===== src/rtl/nor_bist_pkg.sv =====
// Shared types and constants for the NOR-chain BIST sequencer.
package nor_bist_pkg;

  typedef enum logic [2:0] {
    IDLE,
    APPLY,
    SETTLE,
    CHECK,
    DONE
  } state_e;

  localparam int unsigned NUM_VECTORS = 16;
  localparam logic [3:0]  LAST_VEC    = 4'(NUM_VECTORS - 1);

  // Chain input positions within the 4-bit vector
  localparam int unsigned VEC_A_BIT = 3;
  localparam int unsigned VEC_B_BIT = 2;
  localparam int unsigned VEC_C_BIT = 1;
  localparam int unsigned VEC_D_BIT = 0;

endpackage


===== src/rtl/nor_chain_model.sv =====
// Combinational golden model of the three-stage NOR chain: {e,f,g} from vector {a,b,c,d}.
module nor_chain_model
  import nor_bist_pkg::*;
(
  input  logic [3:0] vec_i,
  output logic [2:0] efg_o
);

  logic e, f, g;

  always_comb begin
    e     = ~(vec_i[VEC_A_BIT] | vec_i[VEC_B_BIT]);
    f     = ~(e | vec_i[VEC_C_BIT]);
    g     = ~(f | vec_i[VEC_D_BIT]);
    efg_o = {e, f, g};
  end

endmodule


===== src/rtl/nor_chain_bist.sv =====
// BIST sequencer: walks all 16 vectors through the NOR chain and compares against the golden model.
module nor_chain_bist
  import nor_bist_pkg::*;
#(
  parameter int unsigned SETTLE_CYCLES = 1
) (
  input  logic       clk,
  input  logic       rst_n,
  input  logic       start,
  input  logic       abort,
  output logic       dut_a,
  output logic       dut_b,
  output logic       dut_c,
  output logic       dut_d,
  input  logic       dut_e,
  input  logic       dut_f,
  input  logic       dut_g,
  output logic       busy,
  output logic       done,
  output logic       pass,
  output logic [4:0] err_count,
  output logic       fail_valid,
  output logic [3:0] fail_vec
);

  localparam logic [3:0] SETTLE_LAST = 4'((SETTLE_CYCLES == 0) ? 0 : SETTLE_CYCLES - 1);

  state_e     state_q, state_d;
  logic [3:0] vec_q, vec_d;
  logic [3:0] settle_q, settle_d;
  logic [4:0] err_q, err_d;
  logic       fvalid_q, fvalid_d;
  logic [3:0] fvec_q, fvec_d;
  logic       pass_q, pass_d;

  logic [2:0] model_efg;
  logic       mismatch;
  logic       active;

  nor_chain_model u_model (
    .vec_i (vec_q),
    .efg_o (model_efg)
  );

  assign mismatch = ({dut_e, dut_f, dut_g} != model_efg);

  always_comb begin
    state_d  = state_q;
    vec_d    = vec_q;
    settle_d = settle_q;
    err_d    = err_q;
    fvalid_d = fvalid_q;
    fvec_d   = fvec_q;
    pass_d   = pass_q;

    case (state_q)
      IDLE: begin
        if (start) begin
          state_d  = APPLY;
          vec_d    = '0;
          err_d    = '0;
          fvalid_d = 1'b0;
          fvec_d   = '0;
          pass_d   = 1'b0;
        end
      end
      APPLY: begin
        settle_d = '0;
        if (abort)                   state_d = IDLE;
        else if (SETTLE_CYCLES == 0) state_d = CHECK;
        else                         state_d = SETTLE;
      end
      SETTLE: begin
        if (abort)                        state_d = IDLE;
        else if (settle_q == SETTLE_LAST) state_d = CHECK;
        else                              settle_d = settle_q + 4'd1;
      end
      CHECK: begin
        // An abort takes priority, so the aborted vector's comparison is not recorded
        if (abort) begin
          state_d = IDLE;
        end else begin
          if (mismatch) begin
            err_d = err_q + 5'd1;
            if (!fvalid_q) begin
              fvalid_d = 1'b1;
              fvec_d   = vec_q;
            end
          end
          if (vec_q == LAST_VEC) begin
            state_d = DONE;
            pass_d  = (err_d == 5'd0);
          end else begin
            vec_d   = vec_q + 4'd1;
            state_d = APPLY;
          end
        end
      end
      DONE:    state_d = IDLE;
      default: state_d = IDLE;
    endcase
  end

  always_ff @(posedge clk or negedge rst_n) begin
    if (!rst_n) begin
      state_q  <= IDLE;
      vec_q    <= '0;
      settle_q <= '0;
      err_q    <= '0;
      fvalid_q <= 1'b0;
      fvec_q   <= '0;
      pass_q   <= 1'b0;
    end else begin
      state_q  <= state_d;
      vec_q    <= vec_d;
      settle_q <= settle_d;
      err_q    <= err_d;
      fvalid_q <= fvalid_d;
      fvec_q   <= fvec_d;
      pass_q   <= pass_d;
    end
  end

  assign active     = (state_q == APPLY) || (state_q == SETTLE) || (state_q == CHECK);
  assign busy       = active;
  assign done       = (state_q == DONE);
  assign pass       = pass_q;
  assign err_count  = err_q;
  assign fail_valid = fvalid_q;
  assign fail_vec   = fvec_q;
  assign dut_a      = active & vec_q[VEC_A_BIT];
  assign dut_b      = active & vec_q[VEC_B_BIT];
  assign dut_c      = active & vec_q[VEC_C_BIT];
  assign dut_d      = active & vec_q[VEC_D_BIT];

endmodule


===== config.mk =====
export PLATFORM = asap7
export DESIGN_NAME = nor_chain_bist
export DESIGN_NICKNAME = d
export VERILOG_FILES = /design/src/rtl/nor_bist_pkg.sv /design/src/rtl/nor_chain_model.sv /design/src/rtl/nor_chain_bist.sv
export SDC_FILE = /design/constraint.sdc
export NUM_CORES = 1
export LEC_CHECK = 0
export ABC_AREA = 1
export BUFFER_PORTS_ARGS = -buffer_cell BUFx4_ASAP7_75t_R
export CAP_MARGIN = 20
export CORE_MARGIN = 1.2
export CORE_UTILIZATION = 50
export CORNER = WC
export CTS_CLUSTER_SIZE = 20
export DETAILED_ROUTE_END_ITERATION = 10
export PLACE_DENSITY = 0.76
export SYNTH_ARGS = -nofsm -noshare
export SYNTH_HDL_FRONTEND = slang
export SYNTH_SLANG_ARGS = --single-unit
export TNS_END_PERCENT = 5

===== constraint.sdc =====
# times in ps, capacitances in fF
create_clock -name clk -period 605 [get_ports clk]
set_input_delay 30.25 -clock clk [delete_from_list [all_inputs] [get_ports clk]]
set_output_delay 30.25 -clock clk [all_outputs]
set_load 1 [all_outputs]

==> impl_results.md, run 1 <==
* Rel. slew slack at 51.1%
* Area growth from synthesis to layout at 17.7%
* Wl on M2 at 151 um
* Lkg Pwr at 328 nW
* Cts bufs inserted at 3
* Largest net degree at the start of global routing at 23
* Post-synthesis sequential element count at 22
* Pwr/cell area at 5110 nW/um2
* Sink Count at 22
* Sequential share of power at 25.2%
* Root Buffer Master: BUFx2
* Initial DRC count at 14
* Max Cap Viol at 0
* Vias at 1,601
* Slew @ Worst Pin at 156 ps
* Synth Warn # at 1
* Worst Path Max Fanout at 8
* Placed wire-length estimate at 318 um
* RePlAce Congestion at 0.492
* Switching Share at 48.5%
* # hold bufs at CTS at 4
* Netlist cell types at 32
* Buffers on Ports at 23
* Period utilization at 83.4%
* Worst Setup Path Type: reg -> reg
* Die Span Y at 9.39 um
* Antenna-violating nets left at 0
* Synth area leaders: DFFASRHQNx1 (34%), OAI21x1 (7.6%), INVx1 (5.7%)
* Synth top area share at 34.1%
* Die area at 88.2 um2
* Clock power frac at 12.3%
* Maximum vdd drop at 1.07 mV
* Drt wl/cell at 1.34 um
* CP endpoint kind: flip-flop
* Total wire length at 379 um
* Critical Path Start Type: flip-flop
* Core area at 46.7 um2
* Routed length on M3 at 190 um
* Placed Cells at 275
* Remaining Overflow, GRT at 0
* Number of iterations in the first detailed-routing pass at 3
* Final hold vios at 0
* Crit path DAT at 548 ps
* H-tree depth at 1
* Internal at 0.0000755 W
* Final nets at 241
* Postcts setup bufs at 0
* Mapped cell area at 24.5 um2
* Starting density of the core at 52.4%
* Total Negative Setup Slacks at 0 ps
* Net switching power at 0.0000713 W
* Layout cell share with drive strength beyond 1 at 27.9%
* DR DRC count at 0
* Area leader, netlist: DFFASRHQNx1
* Max-slew violation total from the final report at 0
* Status: finished clean
* Vias in the first global route at 1,543
* RSZ-0062 raised after global routing: no
* Final Critical Period at 505 ps
* Most common cell after layout, fill and taps aside: INVx1
* Post-synthesis sequential area ratio at 34.1%
* Synth Instances at 187
* DIE WIDTH at 9.39 um
* CTS tree: built
* Hold WC Path Type: in -> reg
* Synth Area per Inst at 0.131 um2
* WL M4 at 20 um
* Top-Level Pins at 24
* Global-route wire length before repair at 658 um
* # diodes at 0
* Clock slew at reported path FFs at 56 ps
* Fmax at 1980 MHz
* Clock Latency Late Sink at 70 ps
* Worst EP required at 649 ps
* Vias/cell at 5.66
* Post-cts sizing count at 0
* Comb power frac at 62.5%
* Most frequent cells in the layout: INVx1 (32), BUFx4 (23), DFFASRHQNx1 (22), TIEHIx1 (22)
* FP Rows at 25
* # setup viols final at 0
* GR Util All Layers at 5.77%
* Skew final at 6.49 ps
* Final Instance Count excl. Fillers at 283
* Max clock buf depth at 2
==> final timing paths <==
check	start	to	slack, ps	depth (start not counted)
min in group asynchronous	rst_n	fail_vec[2]	25	3
setup reg to reg	vec_q[2]	fail_vec[0]	100	7
setup / recovery	vec_q[2]	fail_vec[0]	100	7
hold reg to reg	err_count[4]	err_count[4]	86	1
max in group asynchronous	rst_n	err_count[1]	537	3
hold / removal	abort	state_q[1]	19	4
==> flip-flops by register name, indices dropped and copies added, names as in the netlist <==
| signal | flops |
|---|---|
| fail_vec | 4 |
| pass | 1 |
| vec_q | 4 |
| state_q | 3 |
| err_count | 5 |
| settle_q | 4 |
| fail_valid | 1 |
==> per-stage QoR <==
step                total power (W)  worst slack, ps  hold slack (ps)  area [um2]  util (%)
floorplan                  0.000120              169             2.00        25.4         -
global placement           0.000130              108             51.5        28.1      60.2
detailed placement         0.000130              106             51.1        28.1      60.2
CTS                        0.000149             99.8             15.3        28.8      61.7
global route               0.000155             79.9             12.0        28.8      61.7
finish                     0.000147              100             18.6        28.8      61.7
==> kinds of logic (layout without fill, tap and decap cells) <==
group	after synthesis	count (layout)	share of synthesized area [%]
and+or+nand+nor	67	67	27.7
DFF	22	22	34.1
xor gates and xnor gates	6	6	3.94
other	1	22	0.179
buffers and inverters	43	68	11.5
AOI/OAI and AO/OA	48	48	22.5
==> per-layer routing <==
| layer | track usage [%] | vias up | share of wire (%) |
|---|---|---|---|
| M7 | 0 | - | 0 |
| M6 | 0 | 0 | 0 |
| M5 | 2.17 | 0 | 4.2 |
| M4 | 1.53 | 16 | 5.3 |
| M3 | 11.8 | 59 | 50 |
| M2 | 12.5 | 864 | 40 |
| M1 | - | 662 | - |
==> synth_stat cells <==
library cell / count
AND2x4: 1
DFFASRHQNx1: 22
AOI21x1: 10
INVx4: 1
OR3x1: 1
TIEHIx1: 1
NOR3x1: 1
NOR2x1: 15
XOR2x2: 5
BUFx6f: 1
INVx3: 1
NAND3x1: 8
INVx2: 3
AND3x1: 8
AOI211x1: 1
OR2x4: 1
BUFx2: 2
AOI22x1: 1
NAND2x1: 16
AO21x1: 9
AND2x2: 12
OAI21x1: 16
OA211x2: 1
OR2x2: 1
OAI22x1: 5
BUFx12f: 3
NAND2x2: 2
XNOR2x2: 1
NOR2x2: 1
AO32x1: 1
INVx1: 32
OA21x2: 4
==> final cells by class <==
class / count / area [um2]
multi-input cells: 121 / 13.3
tie cells: 22 / 0.962
fillers: 289 / 17.9
flip-flops and latches: 22 / 8.34
inverters: 37 / 1.74
repair buffers: 27 / 2.64
clock buffers: 4 / 0.394
well taps: 50 / 1.46
==> critical path, stage by stage, from the launching register on <==
cell	delay [ps]
DFFASRHQNx1	161
NAND2x2	53
AOI21x1	24
OAI21x1	72
NOR2x2	44
AOI21x1	66
NAND3x1	29
NAND2x1	26
==> power groups by stage <==
stage	Combinational (W)	Sequential [W]	Clock (W)
after floorplan	0.0000844	0.0000352	0
after global placement	0.0000922	0.0000377	0
after detailed placement	0.0000924	0.0000379	0
after CTS	0.0000928	0.0000371	0.0000187
after global routing	0.0000979	0.0000377	0.0000196
final	0.0000920	0.0000371	0.0000181
Note: power is estimated with default switching activity, not from simulation.
==> run 2, diff against run 1 <==
--- a/config.mk
+++ b/config.mk
@@ -5,7 +5,7 @@
 export SDC_FILE = /design/constraint.sdc
 export NUM_CORES = 1
 export LEC_CHECK = 0
-export ABC_AREA = 1
+export ABC_AREA = 0
 export BUFFER_PORTS_ARGS = -buffer_cell BUFx4_ASAP7_75t_R
 export CAP_MARGIN = 20
 export CORE_MARGIN = 1.2
@@ -13,7 +13,7 @@
 export CORNER = WC
 export CTS_CLUSTER_SIZE = 20
 export DETAILED_ROUTE_END_ITERATION = 10
-export PLACE_DENSITY = 0.76
+export PLACE_DENSITY = 0.77
 export SYNTH_ARGS = -nofsm -noshare
 export SYNTH_HDL_FRONTEND = slang
 export SYNTH_SLANG_ARGS = --single-unit
==> constraint.sdc (replaced) <==
# times in ps, capacitances in fF
create_clock -name clk -period 490 [get_ports clk]
set_input_delay 24.5 -clock clk [delete_from_list [all_inputs] [get_ports clk]]
set_output_delay 24.5 -clock clk [all_outputs]
set_load 1 [all_outputs]
==> impl_results.md, run 2 <==
* Die area at 79.2 um2 (was 88.2 um2)
* Clock slew at reported path FFs at 57 ps (was 56 ps)
* Top-Level Pins at 24 (unchanged)
* Synth Warn # at 1 (unchanged)
* CTS tree: built (unchanged)
* Post-synth ARST share at 100% (unchanged)
* DR DRC count at 0 (unchanged)
* Skew final at 6.51 ps (was 6.49 ps)
* RePlAce Congestion at 0.476 (was 0.492)
* Placed wire-length estimate at 311 um (was 318 um)
* Clock Latency Late Sink at 71 ps (was 70 ps)
* Vias/cell at 6.32 (was 5.66)
* Final hold vios at 0 (unchanged)
* Post-synthesis sequential area ratio at 39.5% (was 34.1%)
* CP endpoint kind: flip-flop (unchanged)
* Worst Setup Path Type: reg -> reg (unchanged)
* Crit path DAT at 515 ps (was 548 ps)
* Max Cap Viol at 0 (unchanged)
* Synth area leaders: DFFASRHQNx1 (39%), AO21x1 (6.6%), AND3x1 (6.2%) (was DFFASRHQNx1 (34%), OAI21x1 (7.6%), INVx1 (5.7%))
* Final core utilization at 65.1% (was 61.7%)
* Number of iterations in the first detailed-routing pass at 3 (unchanged)
* Drt wl/cell at 1.55 um (was 1.34 um)
* Largest net degree at the start of global routing at 23 (unchanged)
* Max clock buf depth at 2 (unchanged)
* Worst Path Max Fanout at 10 (was 8)
* Layout cell share with drive strength beyond 1 at 28.0% (was 27.9%)
* Pwr/cell area at 5710 nW/um2 (was 5110 nW/um2)
* Rel. slew slack at 53.8% (was 51.1%)
* RSZ-0062 raised after global routing: no (unchanged)
* Most common cell after layout, fill and taps aside: BUFx4 (was INVx1)
* Final worst setup slack at 22.1 ps (was 100 ps)
* Total Power Consumption at 0.000148 W (was 0.000147 W)
* Post-cts sizing count at 0 (unchanged)
* FP Rows at 23 (was 25)
* # diodes at 0 (unchanged)
* Max reg flops at 5 (unchanged)
* Reg2reg setup slack at 22 ps (was 100 ps)
* Vias in the first global route at 1,534 (was 1,543)
* Starting density of the core at 52.9% (was 52.4%)
* Sink Count at 22 (unchanged)
* Total wire length at 398 um (was 379 um)
* Core area at 39.9 um2 (was 46.7 um2)
* Root Buffer Master: BUFx2 (unchanged)
* Vias at 1,625 (was 1,601)
* Total Negative Setup Slacks at 0 ps (unchanged)
* Antenna-violating nets left at 0 (unchanged)
* Netlist cell types at 30 (was 32)
* H-tree depth at 1 (unchanged)
* Maximum vdd drop at 2.40 mV (was 1.07 mV)
* GR Util All Layers at 6.46% (was 5.77%)
* Top cells by count, synth: DFFASRHQNx1 (22), INVx1 (21), AO21x1 (16) (was INVx1 (32), DFFASRHQNx1 (22), NAND2x1 (16), OAI21x1 (16), NOR2x1 (15))
* Period utilization at 95.5% (was 83.4%)
* Critical Path Start Type: flip-flop (unchanged)
* Status: finished clean (unchanged)
* Slew @ Worst Pin at 148 ps (was 156 ps)
* Mapped cell area at 21.1 um2 (was 24.5 um2)
* Initial DRC count at 23 (was 14)
* DIE WIDTH at 8.90 um (was 9.39 um)
* Worst EP required at 537 ps (was 649 ps)
* Most frequent cell after synthesis: DFFASRHQNx1 (was INVx1)
* Remaining Overflow, GRT at 0 (unchanged)
* Final Instance Count excl. Fillers at 257 (was 283)
* Final Critical Period at 468 ps (was 505 ps)
* Final nets at 219 (was 241)
* Post-synth top flop: DFFASRHQNx1 (unchanged)
* # setup viols final at 0 (unchanged)
* Lkg Pwr at 298 nW (was 328 nW)
* Cts bufs inserted at 3 (unchanged)
* Synth Area per Inst at 0.132 um2 (was 0.131 um2)
* Die Span Y at 8.90 um (was 9.39 um)
* Fmax at 2140 MHz (was 1980 MHz)
* Buffers on Ports at 23 (unchanged)
* Synth Instances at 160 (was 187)
* Post-synthesis sequential element count at 22 (unchanged)
* Area growth from synthesis to layout at 23.0% (was 17.7%)
* Hold WC Path Type: in -> async (was in -> reg)
* Area leader, netlist: DFFASRHQNx1 (unchanged)
* Placed Cells at 248 (was 275)
* Synth top area share at 39.5% (was 34.1%)
* Max-slew violation total from the final report at 0 (unchanged)
* Place WS at 22.7 ps (was 106 ps)
* Most frequent cells in the layout: BUFx4 (23), DFFASRHQNx1 (22), TIEHIx1 (22), INVx1 (21) (was INVx1 (32), BUFx4 (23), DFFASRHQNx1 (22), TIEHIx1 (22))
* Global-route wire length before repair at 665 um (was 658 um)
[run 2: cell types whose count changed after synthesis, moves of 5 or more]
cell     delta
AND2x2      -7
AND3x1      +7
AO21x1      +7
AOI21x1     -5
INVx1      -11
NAND2x1     -5
NAND3x1     -7
NOR2x1      -5
OAI21x1    -11
OR3x1       +6
XOR2x2      -5
[run 2: stage by stage]
| step | hold slack, ps | cell area, um2 |
|---|---|---|
| after floorplan | -3.75 | 22.0 |
| after global placement | 45.5 | 25.2 |
| after detailed placement | 45.8 | 25.2 |
| after CTS | 18.7 | 25.9 |
| after global routing | 19.9 | 26.0 |
| final | 18.4 | 26.0 |
[run 2: power by group]
part	total [W]	internal, W	switching, W
Sequential	0.0000448	0.0000376	0.00000713
Combinational	0.0000805	0.0000366	0.0000437
Clock	0.0000230	0.0000103	0.0000127
Total	0.000148	0.0000845	0.0000635
[run 2: cell families (layout without fill, tap and decap cells)]
| family | count (synthesis) | in the layout | share of synthesized area (%) |
|---|---|---|---|
| AO/OA/AOI/OAI | 41 | 41 | 21.0 |
| XOR/XNOR | 2 | 2 | 1.52 |
| buffers and inverters | 32 | 62 | 9.80 |
| flip-flops | 22 | 22 | 39.5 |
| other | 1 | 22 | 0.207 |
| AND/OR/NAND/NOR | 62 | 62 | 28.0 |
[run 2: layout make-up]
| class | count | area [um2] |
|---|---|---|
| Inverter | 22 | 0.977 |
| Sequential cell | 22 | 8.34 |
| Tie cell | 22 | 0.962 |
| Clock buffer | 4 | 0.394 |
| Fill cell | 229 | 13.9 |
| Multi-Input combinational cell | 105 | 10.7 |
| Timing Repair Buffer | 36 | 3.30 |
| Tap cell | 46 | 1.34 |
[run 2: critical path, cell delays in order, from the launching register on]
cell and delay (ps):
DFFASRHQNx1 122, NAND2x1 39, AO22x1 48, AO221x1 89, BUFx2 60, NAND2x1 19, AO21x1 30, AO32x1 36
[run 2: worst paths after layout]
path / cells past startpoint / to / startpoint
min: 3 / vec_q[3] / rst_n
max: 7 / err_count[1] / vec_q[2]
max in group asynchronous: 3 / err_count[4] / rst_n
min in group clk: 4 / state_q[2] / abort
max reg2reg: 7 / err_count[1] / vec_q[2]
min reg2reg: 1 / fail_vec[3] / fail_vec[3]
[run 2: what timing repair did]
action,4_1_cts,5_1_grt
hold buffers,4,0
setup endpoints to repair,0,5
setup buffers,0,1
endpoints found under the hold margin,23,0
[run 2: layer usage]
layer / part of all wire (%) / wire, um / global-route usage, %
M6: 0 / 0 / 0
M7: 0 / 0 / 0
M3: 50 / 198 / 13.4
M5: 3.3 / 13 / 2.13
M2: 37 / 149 / 14.0
M4: 9.3 / 37 / 1.84
==> run 3, diff against run 2 <==
--- a/config.mk
+++ b/config.mk
@@ -9,11 +9,11 @@
 export BUFFER_PORTS_ARGS = -buffer_cell BUFx4_ASAP7_75t_R
 export CAP_MARGIN = 20
 export CORE_MARGIN = 1.2
-export CORE_UTILIZATION = 50
+export CORE_UTILIZATION = 29
 export CORNER = WC
 export CTS_CLUSTER_SIZE = 20
 export DETAILED_ROUTE_END_ITERATION = 10
-export PLACE_DENSITY = 0.77
+export PLACE_DENSITY = 0.5
 export SYNTH_ARGS = -nofsm -noshare
 export SYNTH_HDL_FRONTEND = slang
 export SYNTH_SLANG_ARGS = --single-unit
==> impl_results.md, run 3 (synthesized netlist as in run 2, its figures left out) <==
* Status: finished clean (unchanged)
* RePlAce Congestion at 0.511 (was 0.476)
* Cts bufs inserted at 3 (unchanged)
* Vias/cell at 5.90 (was 6.32)
* Clock slew at reported path FFs at 66 ps (was 57 ps)
* Final hold vios at 0 (unchanged)
* Clock Latency Late Sink at 74 ps (was 71 ps)
* Layout cell share with drive strength beyond 1 at 28.0% (unchanged)
* GR Util All Layers at 4.34% (was 6.46%)
* Most frequent cells in the layout: BUFx4 (23), DFFASRHQNx1 (22), TIEHIx1 (22), INVx1 (21) (unchanged)
* Starting density of the core at 29.8% (was 52.9%)
* H-tree depth at 1 (unchanged)
* Slew @ Worst Pin at 154 ps (was 148 ps)
* FP Rows at 31 (was 23)
* Final core utilization at 37.1% (was 65.1%)
* Total wire length at 419 um (was 398 um)
* Fin area at 26.3 um2 (was 26.0 um2)
* Max clock buf depth at 2 (unchanged)
* Skew final at 7.89 ps (was 6.51 ps)
* Worst r2r src: vec_q[1] (was vec_q[2])
* Max-slew violation total from the final report at 0 (unchanged)
* Postcts setup bufs at 0 (unchanged)
* Area post-placement at 25.8 um2 (was 25.2 um2)
* Pwr/cell area at 5480 nW/um2 (was 5710 nW/um2)
* DIE WIDTH at 10.9 um (was 8.90 um)
* Initial DRC count at 30 (was 23)
* Fmax at 2120 MHz (was 2140 MHz)
* Worst Setup Path Type: reg -> reg (unchanged)
* Maximum vdd drop at 1.27 mV (was 2.40 mV)
* Total Negative Setup Slacks at 0 ps (unchanged)
* Top-Level Pins at 24 (unchanged)
* Most common cell after layout, fill and taps aside: BUFx4 (unchanged)
* Remaining Overflow, GRT at 0 (unchanged)
* Area growth from synthesis to layout at 24.7% (was 23.0%)
* Largest net degree at the start of global routing at 23 (unchanged)
* # diodes at 0 (unchanged)
* Final Instance Count excl. Fillers at 273 (was 257)
* # setup viols final at 0 (unchanged)
* Placed wire-length estimate at 324 um (was 311 um)
* CTS tree: built (unchanged)
* DR DRC count at 0 (unchanged)
* Placed Cells at 265 (was 248)
* Final nets at 219 (unchanged)
* Sink Count at 22 (unchanged)
* Vias at 1,611 (was 1,625)
* Number of iterations in the first detailed-routing pass at 3 (unchanged)
* Die area at 120 um2 (was 79.2 um2)
* Period utilization at 96.1% (was 95.5%)
* Buffers on Ports at 23 (unchanged)
* Global-route wire length before repair at 684 um (was 665 um)
* Max reg flops at 5 (unchanged)
* Worst EP required at 540 ps (was 537 ps)
* Final Critical Period at 471 ps (was 468 ps)
* Rel. slew slack at 51.9% (was 53.8%)
* Lkg Pwr at 296 nW (was 298 nW)
* RSZ-0062 raised after global routing: no (unchanged)
* Antenna-violating nets left at 0 (unchanged)
* Hold WC Path Type: in -> async (unchanged)
* Die Span Y at 10.9 um (was 8.90 um)
* Core area at 71.0 um2 (was 39.9 um2)
* CP endpoint kind: flip-flop (unchanged)
* Post-cts sizing count at 0 (unchanged)
* Max Cap Viol at 0 (unchanged)
* Worst Path Max Fanout at 10 (unchanged)
* Critical Path Start Type: flip-flop (unchanged)
* Crit path DAT at 521 ps (was 515 ps)
* Drt wl/cell at 1.53 um (was 1.55 um)
* CP Launch Point: vec_q[1] (was vec_q[2])
* Root Buffer Master: BUFx2 (unchanged)
* Vias in the first global route at 1,400 (was 1,534)
==> run 3: cell types whose count changed in the layout (fill, tap and decap cells not counted), sizes merged <==
cell / delta
BUF: -1
INV: +1
==> run 3: final timing paths <==
| path | end | cells after the start | slack, ps |
|---|---|---|---|
| worst min register to register | fail_vec[2] | 1 | 82 |
| max in group asynchronous | vec_q[2] | 3 | 430 |
| worst max register to register | err_count[1] | 7 | 19 |
| min in group clk | state_q[2] | 4 | 21 |
| worst max-delay path | err_count[1] | 7 | 19 |
| worst min-delay path | state_q[2] | 3 | 18 |
==> run 3: critical path, cell delays in order, from the launching register on <==
cell	delay [ps]
DFFASRHQNx1	127
AND2x2	47
AO22x1	37
AO221x1	90
BUFx2	61
NAND2x1	19
AO21x1	30
AO32x1	35
==> run 3: power breakdown <==
group | switching [W] | internal, W
registers | 0.00000701 | 0.0000376
logic | 0.0000432 | 0.0000366
clock network | 0.0000139 | 0.00000571
==> run 3: final cells by class <==
cell class / instances / area (um2)
flip-flops and latches: 22 / 8.34
clock inverters: 1 / 0.0729
well taps: 62 / 1.81
inverters: 22 / 0.977
fillers: 375 / 44.6
repair buffers: 36 / 3.30
clock buffers: 3 / 0.219
multi-input cells: 105 / 10.7
tie cells: 22 / 0.962
==> run 3: repair_timing <==
item	CTS	global route
setup endpoints to repair	0	0
endpoints found under the hold margin	23	0
hold buffers	4	0
==> run 3: metrics by stage <==
| stage | hold WS [ps] | setup WS (ps) | total power [W] |
|---|---|---|---|
| after floorplan | -3.75 | 45.7 | 0.000113 |
| after global placement | 47.1 | 29.9 | 0.000126 |
| after detailed placement | 47.1 | 26.3 | 0.000126 |
| after CTS | 16.8 | 19.1 | 0.000146 |
| after global routing | 14.6 | 4.69 | 0.000152 |
| final | 18.2 | 18.9 | 0.000144 |
==> run 3: per-layer routing <==
layer / wire, um / up-vias / GRT usage, % / part of all wire (%)
M5: 11 / 0 / 1.34 / 2.6
M4: 31 / 13 / 1.22 / 7.4
M1: - / 626 / - / -
M3: 190 / 85 / 7.91 / 45
M6: 0 / 0 / 0 / 0
M7: 0 / - / 0 / 0
M2: 185 / 887 / 10.7 / 44
